**config.mk**
```make
export PLATFORM = ihp-sg13g2
export DESIGN_NAME = alu_cmd_issue
export DESIGN_NICKNAME = d
export VERILOG_FILES = /design/src/rtl/alu_cmd_issue.sv
export SDC_FILE = /design/constraint.sdc
export NUM_CORES = 1
export LEC_CHECK = 0
export BUFFER_PORTS_ARGS = -buffer_cell sg13g2_buf_4
export CELL_PAD_IN_SITES_DETAIL_PLACEMENT = 0
export CELL_PAD_IN_SITES_GLOBAL_PLACEMENT = 1
export CORE_MARGIN = 18
export CORE_UTILIZATION = 48
export DETAILED_ROUTE_END_ITERATION = 10
export PLACE_DENSITY = 0.82
export SLEW_MARGIN = 0
export SYNTH_ARGS = -nofsm -noshare
export SYNTH_HDL_FRONTEND = slang
export SYNTH_SLANG_ARGS = --single-unit
```
**constraint.sdc**
```tcl
create_clock -name clk -period 1.35 [get_ports clk]
set_input_delay 0.0675 -clock clk [delete_from_list [all_inputs] [get_ports clk]]
set_output_delay 0.0675 -clock clk [all_outputs]
set_load 0.01 [all_outputs]
```
**src/rtl/alu_cmd_issue.sv**
```systemverilog
// Command issue stage for the 3-bit ALU: a small FIFO feeding one registered
// output slot with valid/ready handshakes on both sides and an issue counter.
package alu_cmd_issue_pkg;
  typedef struct packed {
    logic [1:0] op;
    logic [2:0] a;
    logic [2:0] b;
  } cmd_t;
endpackage

module alu_cmd_issue
  import alu_cmd_issue_pkg::*;
#(
  parameter int unsigned DEPTH = 4,
  parameter int unsigned AW    = 2
) (
  input  logic          clk,
  input  logic          rst_n,
  input  logic          flush,
  input  logic          cmd_valid,
  output logic          cmd_ready,
  input  logic [1:0]    cmd_op,
  input  logic [2:0]    cmd_a,
  input  logic [2:0]    cmd_b,
  output logic          alu_valid,
  input  logic          alu_ready,
  output logic [2:0]    alu_a,
  output logic [2:0]    alu_b,
  output logic [1:0]    alu_op,
  output logic [AW:0]   fifo_count,
  output logic [7:0]    issue_count
);

  localparam int unsigned CW = AW + 1;

  cmd_t          r_mem [DEPTH];
  logic [AW-1:0] r_wptr;
  logic [AW-1:0] r_rptr;
  logic [CW-1:0] r_count;
  logic          r_valid;
  cmd_t          r_out;
  logic [7:0]    r_issue;

  logic w_cmd_ready;
  logic w_push;
  logic w_load;
  logic w_fire;
  cmd_t w_cmd;

  // Ready comes from registered occupancy only, never from a same-cycle pop.
  assign w_cmd_ready = rst_n && !flush && (r_count < CW'(DEPTH));
  assign w_push      = cmd_valid && w_cmd_ready;
  assign w_load      = !flush && (!r_valid || alu_ready) && (r_count != '0);
  assign w_fire      = r_valid && alu_ready;
  assign w_cmd       = '{op: cmd_op, a: cmd_a, b: cmd_b};

  always_ff @(posedge clk or negedge rst_n) begin
    if (!rst_n) begin
      for (int i = 0; i < int'(DEPTH); i++) r_mem[i] <= '0;
    end else if (w_push) begin
      r_mem[r_wptr] <= w_cmd;
    end
  end

  // Pointers, occupancy and output slot; flush outranks push and load.
  always_ff @(posedge clk or negedge rst_n) begin
    if (!rst_n) begin
      r_wptr  <= '0;
      r_rptr  <= '0;
      r_count <= '0;
      r_valid <= 1'b0;
      r_out   <= '0;
    end else if (flush) begin
      r_wptr  <= '0;
      r_rptr  <= '0;
      r_count <= '0;
      r_valid <= 1'b0;
    end else begin
      if (w_push) r_wptr <= AW'(r_wptr + 1'b1);
      if (w_load) begin
        r_rptr  <= AW'(r_rptr + 1'b1);
        r_out   <= r_mem[r_rptr];
        r_valid <= 1'b1;
      end else if (w_fire) begin
        r_valid <= 1'b0;
      end
      case ({w_push, w_load})
        2'b10:   r_count <= CW'(r_count + 1'b1);
        2'b01:   r_count <= CW'(r_count - 1'b1);
        default: r_count <= r_count;
      endcase
    end
  end

  // Counts every downstream handshake, flush included; wraps naturally.
  always_ff @(posedge clk or negedge rst_n) begin
    if (!rst_n) begin
      r_issue <= '0;
    end else if (w_fire) begin
      r_issue <= 8'(r_issue + 8'd1);
    end
  end

  assign cmd_ready   = w_cmd_ready;
  assign alu_valid   = r_valid;
  assign alu_a       = r_out.a;
  assign alu_b       = r_out.b;
  assign alu_op      = r_out.op;
  assign fifo_count  = r_count;
  assign issue_count = r_issue;

endmodule

```
After elaboration in Yosys (flattened, before gate mapping)
Index checks and enable logic that the tools add are counted.
{"block": "totals", "reg_bits": 56, "word_cells": 65}
{"block": "op_classes", "n_reduce_logical": 16, "n_eq_ne": 2, "bitwise": 3, "order_cmp": 4, "addsub": 5, "muxes": 15}
{"op": "bitwise mux 32 bit", "count": 1}
{"op": "two-way mux 8 bit", "count": 3}
{"op": "binary-select mux 8 bit (select 2 bit)", "count": 1}
{"op": "demux 8 bit (select 2 bit)", "count": 1}
{"op": "nonzero test 3 bit", "count": 3}
{"op": "adder 8 x 1 -> 8 bit, second input constant", "count": 1}
{"op": "two-way mux 2 bit", "count": 4}
{"op": "logical AND 1 bit", "count": 7}
{"op": "greater-or-equal comparator 3 bit, second input constant", "count": 2}
{"op": "NOT 2 -> 3 bit", "count": 2}
{"op": "one-hot mux 3 bit (2 select lines)", "count": 1}
{"op": "adder 2 x 1 -> 2 bit, second input constant", "count": 2}
{"op": "nonzero test 2 bit", "count": 2}
{"op": "adder 3 x 1 -> 3 bit, second input constant", "count": 1}
{"op": "less-than comparator 3 x 1 -> 1 bit, second input constant", "count": 1}
{"op": "less-than comparator 3 bit, second input constant", "count": 1}
{"op": "two-way mux 1 bit", "count": 3}
{"op": "two-way mux 3 bit", "count": 1}
{"op": "subtractor 3 x 1 -> 3 bit, second input constant", "count": 1}
{"op": "equality test 2 x 1 -> 1 bit, second input constant", "count": 1}
{"op": "equality test 2 bit, second input constant", "count": 1}
{"op": "logical NOT 1 bit", "count": 2}
{"op": "AND reduction 2 bit", "count": 1}
{"op": "logical OR 1 bit", "count": 1}
{"op": "NOT 1 bit", "count": 1}

Logic depth before layout (Yosys ltp)
Gate-level depths: netlist of the first run.
{"block": "depth", "ltp_word": 7, "mapped_depth": 5}

Worst setup path before layout of the first run
OpenSTA, ideal clock, no wires.
{"block": "synth_path", "path_type": "reg2reg", "startpoint": "register r_count[2], in the netlist fifo_count[2]", "endpoint": "register r_mem[10] (netlist bit)", "synth_period_minus_slack_ps": 995, "slack_ps": 355, "arrival_ps": 873, "path_buffers": 1, "path_stages_with_launch": 6, "required_time_ps": 1228, "path_cell_list": "dfrbpq_1 > or2_1 > nor2_2 > and3_1 > buf_2 > mux2_1"}
{"block": "synth_via", "elab_chain_cells": 3}
{"item": "from (decl)", "line_no": "39", "rtl": "logic [CW-1:0] r_count;"}
{"item": "from (signal assigned)", "line_no": "88", "rtl": "2'b10: r_count <= CW'(r_count + 1'b1);"}
{"item": "from (signal assigned)", "line_no": "89", "rtl": "2'b01: r_count <= CW'(r_count - 1'b1);"}
{"item": "from (signal assigned)", "line_no": "90", "rtl": "default: r_count <= r_count;"}
{"item": "less-than comparator 3 bit", "line_no": "51", "rtl": "assign w_cmd_ready = rst_n && !flush && (r_count < CW'(DEPTH));"}
{"item": "logical AND 1 bit", "line_no": "51"}
{"item": "logical AND 1 bit", "line_no": "52", "rtl": "assign w_push = cmd_valid && w_cmd_ready;"}
{"item": "to (signal, indexed assignment)", "line_no": "61", "rtl": "r_mem[r_wptr] <= w_cmd;"}
{"item": "to (decl)", "line_no": "36", "rtl": "cmd_t r_mem [DEPTH];"}
No other way between the ends.
A chain may end at the register's enable or synchronous reset.

Final worst setup path of the first run
{"block": "layout_path", "startpoint": "input port flush", "endpoint": "register r_mem[8] (netlist bit)"}
{"block": "layout_via", "elab_chain_cells": 4}
{"item": "from (decl)", "line_no": "19", "rtl": "input logic flush,"}
{"item": "logical NOT 1 bit", "line_no": "51"}
{"item": "logical AND 1 bit (2 in a row)", "line_no": "51"}
{"item": "logical AND 1 bit", "line_no": "52"}
No other way between the ends.

==> metrics.cfg, run 1 <==
[clock_network]
clock_path_buffers = 2
cts_inserted_buffers = 9
clock_latency_ns = 0.23
clock_sinks = 56
tritoncts = done
cts_setup_buffers = 0
path_clk_slew_ns = 0.05
cts_root_buf = buf_4
h-tree-depth = 3
cts_resized = 0

[final_layout]
diodes = 0
drive_gt1_share_pct = 21.7
final_cells = 235
mostFrequentLayoutCell = dfrbpq_1
mostFrequentLayoutCells = 56 x dfrbpq_1, 42 x buf_4, 40 x mux2_1
nets = 250
fillers = 451
design_area_mm2 = 0.00526
syn2layout_area_growth_pct = 15.9

[status]
status = completed

[worst_setup_path]
cp.required_ns = 1.47
crit_start = flush
r2r-end = r_mem[8]$_DFFE_PN0P_
worst-r2r-cell-count = 4
critPathMaxFanout = 8
reg2reg_setup_slack_ns = 0.18
worstSetupEndpoint = r_mem[8]$_DFFE_PN0P_
start_kind = primary input
worstReg2RegStart = fifo_count[2]$_DFFE_PN0P_
worstPathArrival_ns = 1.34
crit_cells = 6
critPathCaptureType = register
cp_slowest_cell = dlygate4sd3_1
cp.buffers_inverters = 2
cp_top_family = simple AND/OR/NAND/NOR gates
crit_path_max_incr_delay_ns = 0.36
path_class = primary input to register
cp_cell_sequence = dlygate4sd3_1 -> buf_4 -> or2_1 -> nor2_2 -> and3_1 -> mux2_1

[detailed_routing]
routed_via_density = 6.74
drt-pass1-iter-count = 4
drt_wl_total_um = 7080
drc = 0
num_vias = 1585
wire_per_inst_um = 30.1
dr.first_iter.drc_count = 91
ant_nets = 0

[sta]
worst_pin_slew_ns = 0.272
fmax_mhz = 821
setup_viol = 0
min_period_ns = 1.22
slew_headroom_pct = 89.1
rsz0062_at_grt = no
setup_ws_ns = 0.131
drv_fanout = 0
slew_violations = 0
setup_tns_ns = 0
finalCritPeriodShare_pct = 90.3
finalHoldViolations = 0
clock_skew_ns = 0.00493

[power_and_ir_drop]
p_leak_nw = 277
combPwrFrac_pct = 22.6
pwr-share-seq_pct = 64.7
sw_frac_of_total_pct = 19.3
power_switching_mw = 0.865
power_frac_clock_pct = 12.7
internal_power_mw = 3.62
p_per_area_mw_per_mm2 = 853
peakVddDrop_uv = 4070

[hold_path]
min_path_type = primary input to async pin

[floorplan]
tap_cells = 0
die_area_mm2 = 0.0177
die_h_um = 133
start_util_pct = 49.7
core-area_mm2 = 0.00912
io_pins = 34
row_count = 25
dieWidth_um = 133

[grt]
antenna_found_initial = 0
grt_overflow_total = 0
grtUsageTotal_pct = 5.90
first_global_vias = 1699
grt_pass1_wl_um = 11400
grt_max_degree = 9

[place]
gp_congestion = 0.452
place_ws_ns = 0.180
placedCellCount = 225
place_area_mm2 = 0.00511
port_buffers = 33
hpwlAfterDp_um = 5440

[yosys]
ys_ff_latch = 56
yosys_warnings = 1
syn-cell-area_mm2 = 0.00453
synthCells = 179
syn_area_per_cell_um2 = 25.3
seq_area_frac_synth_pct = 60.5
syn-num-nets = 192
synth.distinct_cells = 28

[flow_run]
cap_violations = 0

[layer usage]
layer	share of wire (%)	routed length (µm)	vias up	global-route usage [%]
Metal5	0	0	-	0
Metal4	2.0	139	0	0
Metal3	41	2880	30	8.37
Metal2	57	4070	740	16.2
Metal1	-	-	815	-
[worst reg2reg max path: stages (launching register included)]
cell	delay, ns
dfrbpq_1	0.23
or2_1	0.15
nor2_2	0.12
and3_1	0.33
mux2_1	0.23
[power by group through the flow]
stage	registers, mW	clock network, mW	logic, mW
after global placement	2.92	0	0.995
after detailed placement	2.94	0	1.02
final	2.90	0.569	1.01
after global routing	2.93	0.638	1.10
after CTS	2.90	0.586	1.03
after floorplan	2.94	0	0.558
[final cells by class]
class / instances / area, µm² / share of cell area [%]
Inverter: 7 / 38.1 / 0.725
Multi-Input combinational cell: 110 / 1690 / 32.2
Timing Repair Buffer: 53 / 653 / 12.4
Sequential cell: 56 / 2740 / 52.2
Clock buffer: 9 / 131 / 2.49
[kinds of logic after synthesis]
logic type	count (synthesis)	share of synthesized area [%]
AOI/OAI and AO/OA	9	1.96
xor gates and xnor gates	11	3.52
buffers and inverters	13	2.20
DFF	56	60.5
muxes	48	22.7
and+or+nand+nor	42	9.08
[synthesized netlist by cell type]
| cell | count | area, µm² |
|---|---|---|
| mux4_1 | 8 | 305 |
| nand3_1 | 6 | 54.4 |
| or2_1 | 1 | 9.07 |
| nor2_2 | 2 | 21.8 |
| nor3_1 | 3 | 27.2 |
| nand2b_1 | 2 | 18.1 |
| nor3_2 | 2 | 32.7 |
| nor2_1 | 5 | 36.3 |
| buf_2 | 2 | 18.1 |
| nand2_2 | 1 | 10.9 |
| nand4_1 | 7 | 76.2 |
| dfrbpq_1 | 56 | 2740 |
| and3_1 | 2 | 25.4 |
| and2_2 | 1 | 10.9 |
| and2_1 | 2 | 18.1 |
| nand2_1 | 4 | 29.0 |
| xor2_1 | 1 | 14.5 |
| nor2b_1 | 2 | 18.1 |
| a21oi_1 | 4 | 36.3 |
| buf_1 | 2 | 14.5 |
| buf_4 | 2 | 29.0 |
| nand3b_1 | 1 | 12.7 |
| xnor2_1 | 10 | 145 |
| o21ai_1 | 3 | 27.2 |
| inv_1 | 7 | 38.1 |
| mux2_1 | 40 | 726 |
| nor4_1 | 1 | 10.9 |
| a21o_1 | 2 | 25.4 |
[timing repair]
| action | in CTS | in global routing |
|---|---|---|
| hold buffers | 1 | 0 |
| hold endpoints to repair | 5 | 0 |
| endpoints found under the setup margin | 0 | 0 |
[state kept, by name, indices dropped and copies added (netlist names)]
| signal | count |
|---|---|
| r_wptr | 2 |
| alu_a | 3 |
| fifo_count | 3 |
| r_mem | 32 |
| alu_op | 2 |
| r_rptr | 2 |
| issue_count | 8 |
| alu_valid | 1 |
| alu_b | 3 |
[how the worst min path moves through the flow]
stage / start / end / slack (ns) / cells past startpoint
finish: rst_n / alu_valid$_DFFE_PN0P_ / 0.02 / 1
global route: rst_n / alu_valid$_DFFE_PN0P_ / 0.002 / 1
CTS: rst_n / alu_valid$_DFFE_PN0P_ / 0.01 / 1
detailed placement: flush / fifo_count[2]$_DFFE_PN0P_ / 0.24 / 2
global placement: flush / fifo_count[2]$_DFFE_PN0P_ / 0.23 / 2
floorplan: rst_n / alu_a[0]$_DFFE_PN0P_ / 0.16 / 0
[per-stage QoR]
| step | hold WS, ns | utilization [%] | total power, mW |
|---|---|---|---|
| after global routing | 0.00174 | 57.7 | 4.68 |
| final | 0.0221 | 57.7 | 4.48 |
| after floorplan | 0.165 | - | 3.50 |
| after CTS | 0.0135 | 57.7 | 4.52 |
| after global placement | 0.232 | 56.0 | 3.92 |
| after detailed placement | 0.236 | 56.0 | 3.96 |
(Power assumes the default switching activity.)
==> run 2, diff against run 1 <==
--- a/config.mk
+++ b/config.mk
@@ -12,6 +12,7 @@
 export CORE_UTILIZATION = 48
 export DETAILED_ROUTE_END_ITERATION = 10
 export PLACE_DENSITY = 0.82
+export REMOVE_ABC_BUFFERS = 1
 export SLEW_MARGIN = 0
 export SYNTH_ARGS = -nofsm -noshare
 export SYNTH_HDL_FRONTEND = slang
==> run 2 against run 1 <==
  * Non-clock buffer count fell by 2
  * Register-to-register slack worse by 0.02 ns
  * Sequential power hardly changed
  * Critical endpoint is now alu_op[0]$_DFFE_PN0P_
  * Worst setup slack got worse by 0.062 ns
  * Power hardly changed
==> metrics.cfg, run 2 (same netlist as run 1, synthesis figures left out) <==
[worst_setup_path]
critPathMaxFanout = 8  ; unchanged
crit_start = flush
path_class = primary input to register
start_kind = primary input
worstPathArrival_ns = 1.40  ; +0.06 ns
cp.required_ns = 1.47  ; about the same
critPathCaptureType = register
worstReg2RegStart = fifo_count[2]$_DFFE_PN0P_

[clock_network]
tritoncts = done
h-tree-depth = 3  ; unchanged
clock_path_buffers = 2  ; unchanged
clock_latency_ns = 0.23  ; about the same
path_clk_slew_ns = 0.05  ; about the same
cts_root_buf = buf_4
cts_inserted_buffers = 9  ; unchanged
clock_sinks = 56  ; unchanged
cts_resized = 0  ; unchanged

[final_layout]
mostFrequentLayoutCells = 56 x dfrbpq_1, 43 x buf_4, 40 x mux2_1
final_cells = 233  ; -0.85%
drive_gt1_share_pct = 22.3  ; +0.62 points
syn2layout_area_growth_pct = 15.4
largest_register_ffs = 32  ; unchanged
mostFrequentLayoutCell = dfrbpq_1
fillers = 475  ; +5.3%
nets = 248  ; -0.80%
fin_util_pct = 57.4  ; -0.24 points
top_register = r_mem
diodes = 0  ; unchanged

[hold_path]
min_path_type = primary input to register
hold_start = cmd_a[2]

[status]
status = completed

[sta]
min_period_ns = 1.28  ; +0.0622 ns
clock_skew_ns = 0.00534  ; +0.000403 ns
finalHoldViolations = 0  ; unchanged
fmax_mhz = 781  ; -4.9%
setup_viol = 0  ; unchanged
worst_pin_slew_ns = 0.311  ; +0.0383 ns
drv_fanout = 0  ; unchanged
rsz0062_at_grt = no
setup_ws_ns = 0.0690  ; -0.0622 ns
setup_tns_ns = 0  ; unchanged
slew_violations = 0  ; unchanged
finalCritPeriodShare_pct = 94.9  ; +4.6 points
slew_headroom_pct = 87.6  ; -1.5 points

[grt]
antenna_found_initial = 0  ; unchanged
grt_pass1_wl_um = 11700  ; +2.6%
grt_overflow_total = 0  ; unchanged
first_global_vias = 1694  ; -0.29%
grt_max_degree = 9  ; unchanged
grtUsageTotal_pct = 6.01  ; +0.10 points

[detailed_routing]
wire_per_inst_um = 31.1  ; +3.3%
drt_wl_total_um = 7260  ; +2.5%
dr.first_iter.drc_count = 82  ; -9.9%
drc = 0  ; unchanged
routed_via_density = 6.68  ; -0.99%
drt-pass1-iter-count = 4  ; unchanged
ant_nets = 0  ; unchanged
num_vias = 1556  ; -1.8%

[floorplan]
core-area_mm2 = 0.00912  ; unchanged
start_util_pct = 49.7  ; unchanged
row_count = 25  ; unchanged
die_h_um = 133  ; unchanged
die_area_mm2 = 0.0177  ; unchanged
dieWidth_um = 133  ; unchanged
tap_cells = 0  ; unchanged
io_pins = 34  ; unchanged

[place]
hpwlAfterDp_um = 5390  ; -0.94%
placedCellCount = 223  ; -0.89%
place_ws_ns = 0.157  ; -0.0230 ns
port_buffers = 33  ; unchanged
gp_congestion = 0.477  ; +5.4%

[power_and_ir_drop]
total_power_mw = 4.48  ; about the same
peakVddDrop_uv = 4830  ; +19%
p_leak_nw = 273  ; -1.5%
p_per_area_mw_per_mm2 = 855  ; +0.32%

[flow_run]
cap_violations = 0  ; unchanged

-- run 2: power breakdown --
part / internal, mW / switching (mW) / total [mW]
Sequential: 2.73 / 0.158 / 2.89
Clock: 0.246 / 0.329 / 0.575
Combinational: 0.629 / 0.384 / 1.01
Total: 3.61 / 0.871 / 4.48
-- run 2: repair_timing --
item / in CTS / in global routing
setup endpoints to repair: 0 / 0
hold endpoints to repair: 3 / 0
hold buffers: 1 / 0
setup buffers: 0 / 0
-- run 2: routing by layer --
metal	global-route usage [%]	routed length [µm]	up-vias	share of wire, %
Metal1	-	-	809	-
Metal2	16.4	4120	734	57
Metal3	8.63	3060	13	42
Metal4	0	83	0	1.1
Metal5	0	0	-	0
-- run 2: layout make-up --
class	count	area [µm²]	share of cell area (%)
sequential	56	2740	52.4
multi-input combinational	110	1690	32.3
timing repair buffer	51	631	12.1
clock buffer	9	131	2.50
inverter	7	38.1	0.728
-- run 2: critical path: stages --
cell and delay, ns:
dlygate4sd3_1 0.36, buf_4 0.10, buf_1 0.13, nor3_1 0.30, buf_2 0.25, mux2_1 0.19
-- run 2: stage by stage --
| step | hold slack [ns] | cell area (µm²) |
|---|---|---|
| after floorplan | 0.120 | 4470 |
| after global placement | 0.225 | 5090 |
| after detailed placement | 0.232 | 5090 |
| after CTS | 0.0296 | 5230 |
| after global routing | 0.0163 | 5230 |
| final | 0.0343 | 5230 |
-- run 2: final timing paths --
check / slack, ns / endpoint / depth (start not counted)
min: 0.03 / r_mem[13]$_DFFE_PN0P_ / 2
min in group asynchronous: 0.04 / fifo_count[0]$_DFFE_PN0P_ / 1
max: 0.07 / alu_op[0]$_DFFE_PN0P_ / 6
max in group asynchronous: 0.58 / alu_b[1]$_DFFE_PN0P_ / 4
min reg2reg: 0.30 / issue_count[2]$_DFFE_PN0P_ / 1
max reg2reg: 0.16 / alu_op[0]$_DFFE_PN0P_ / 4
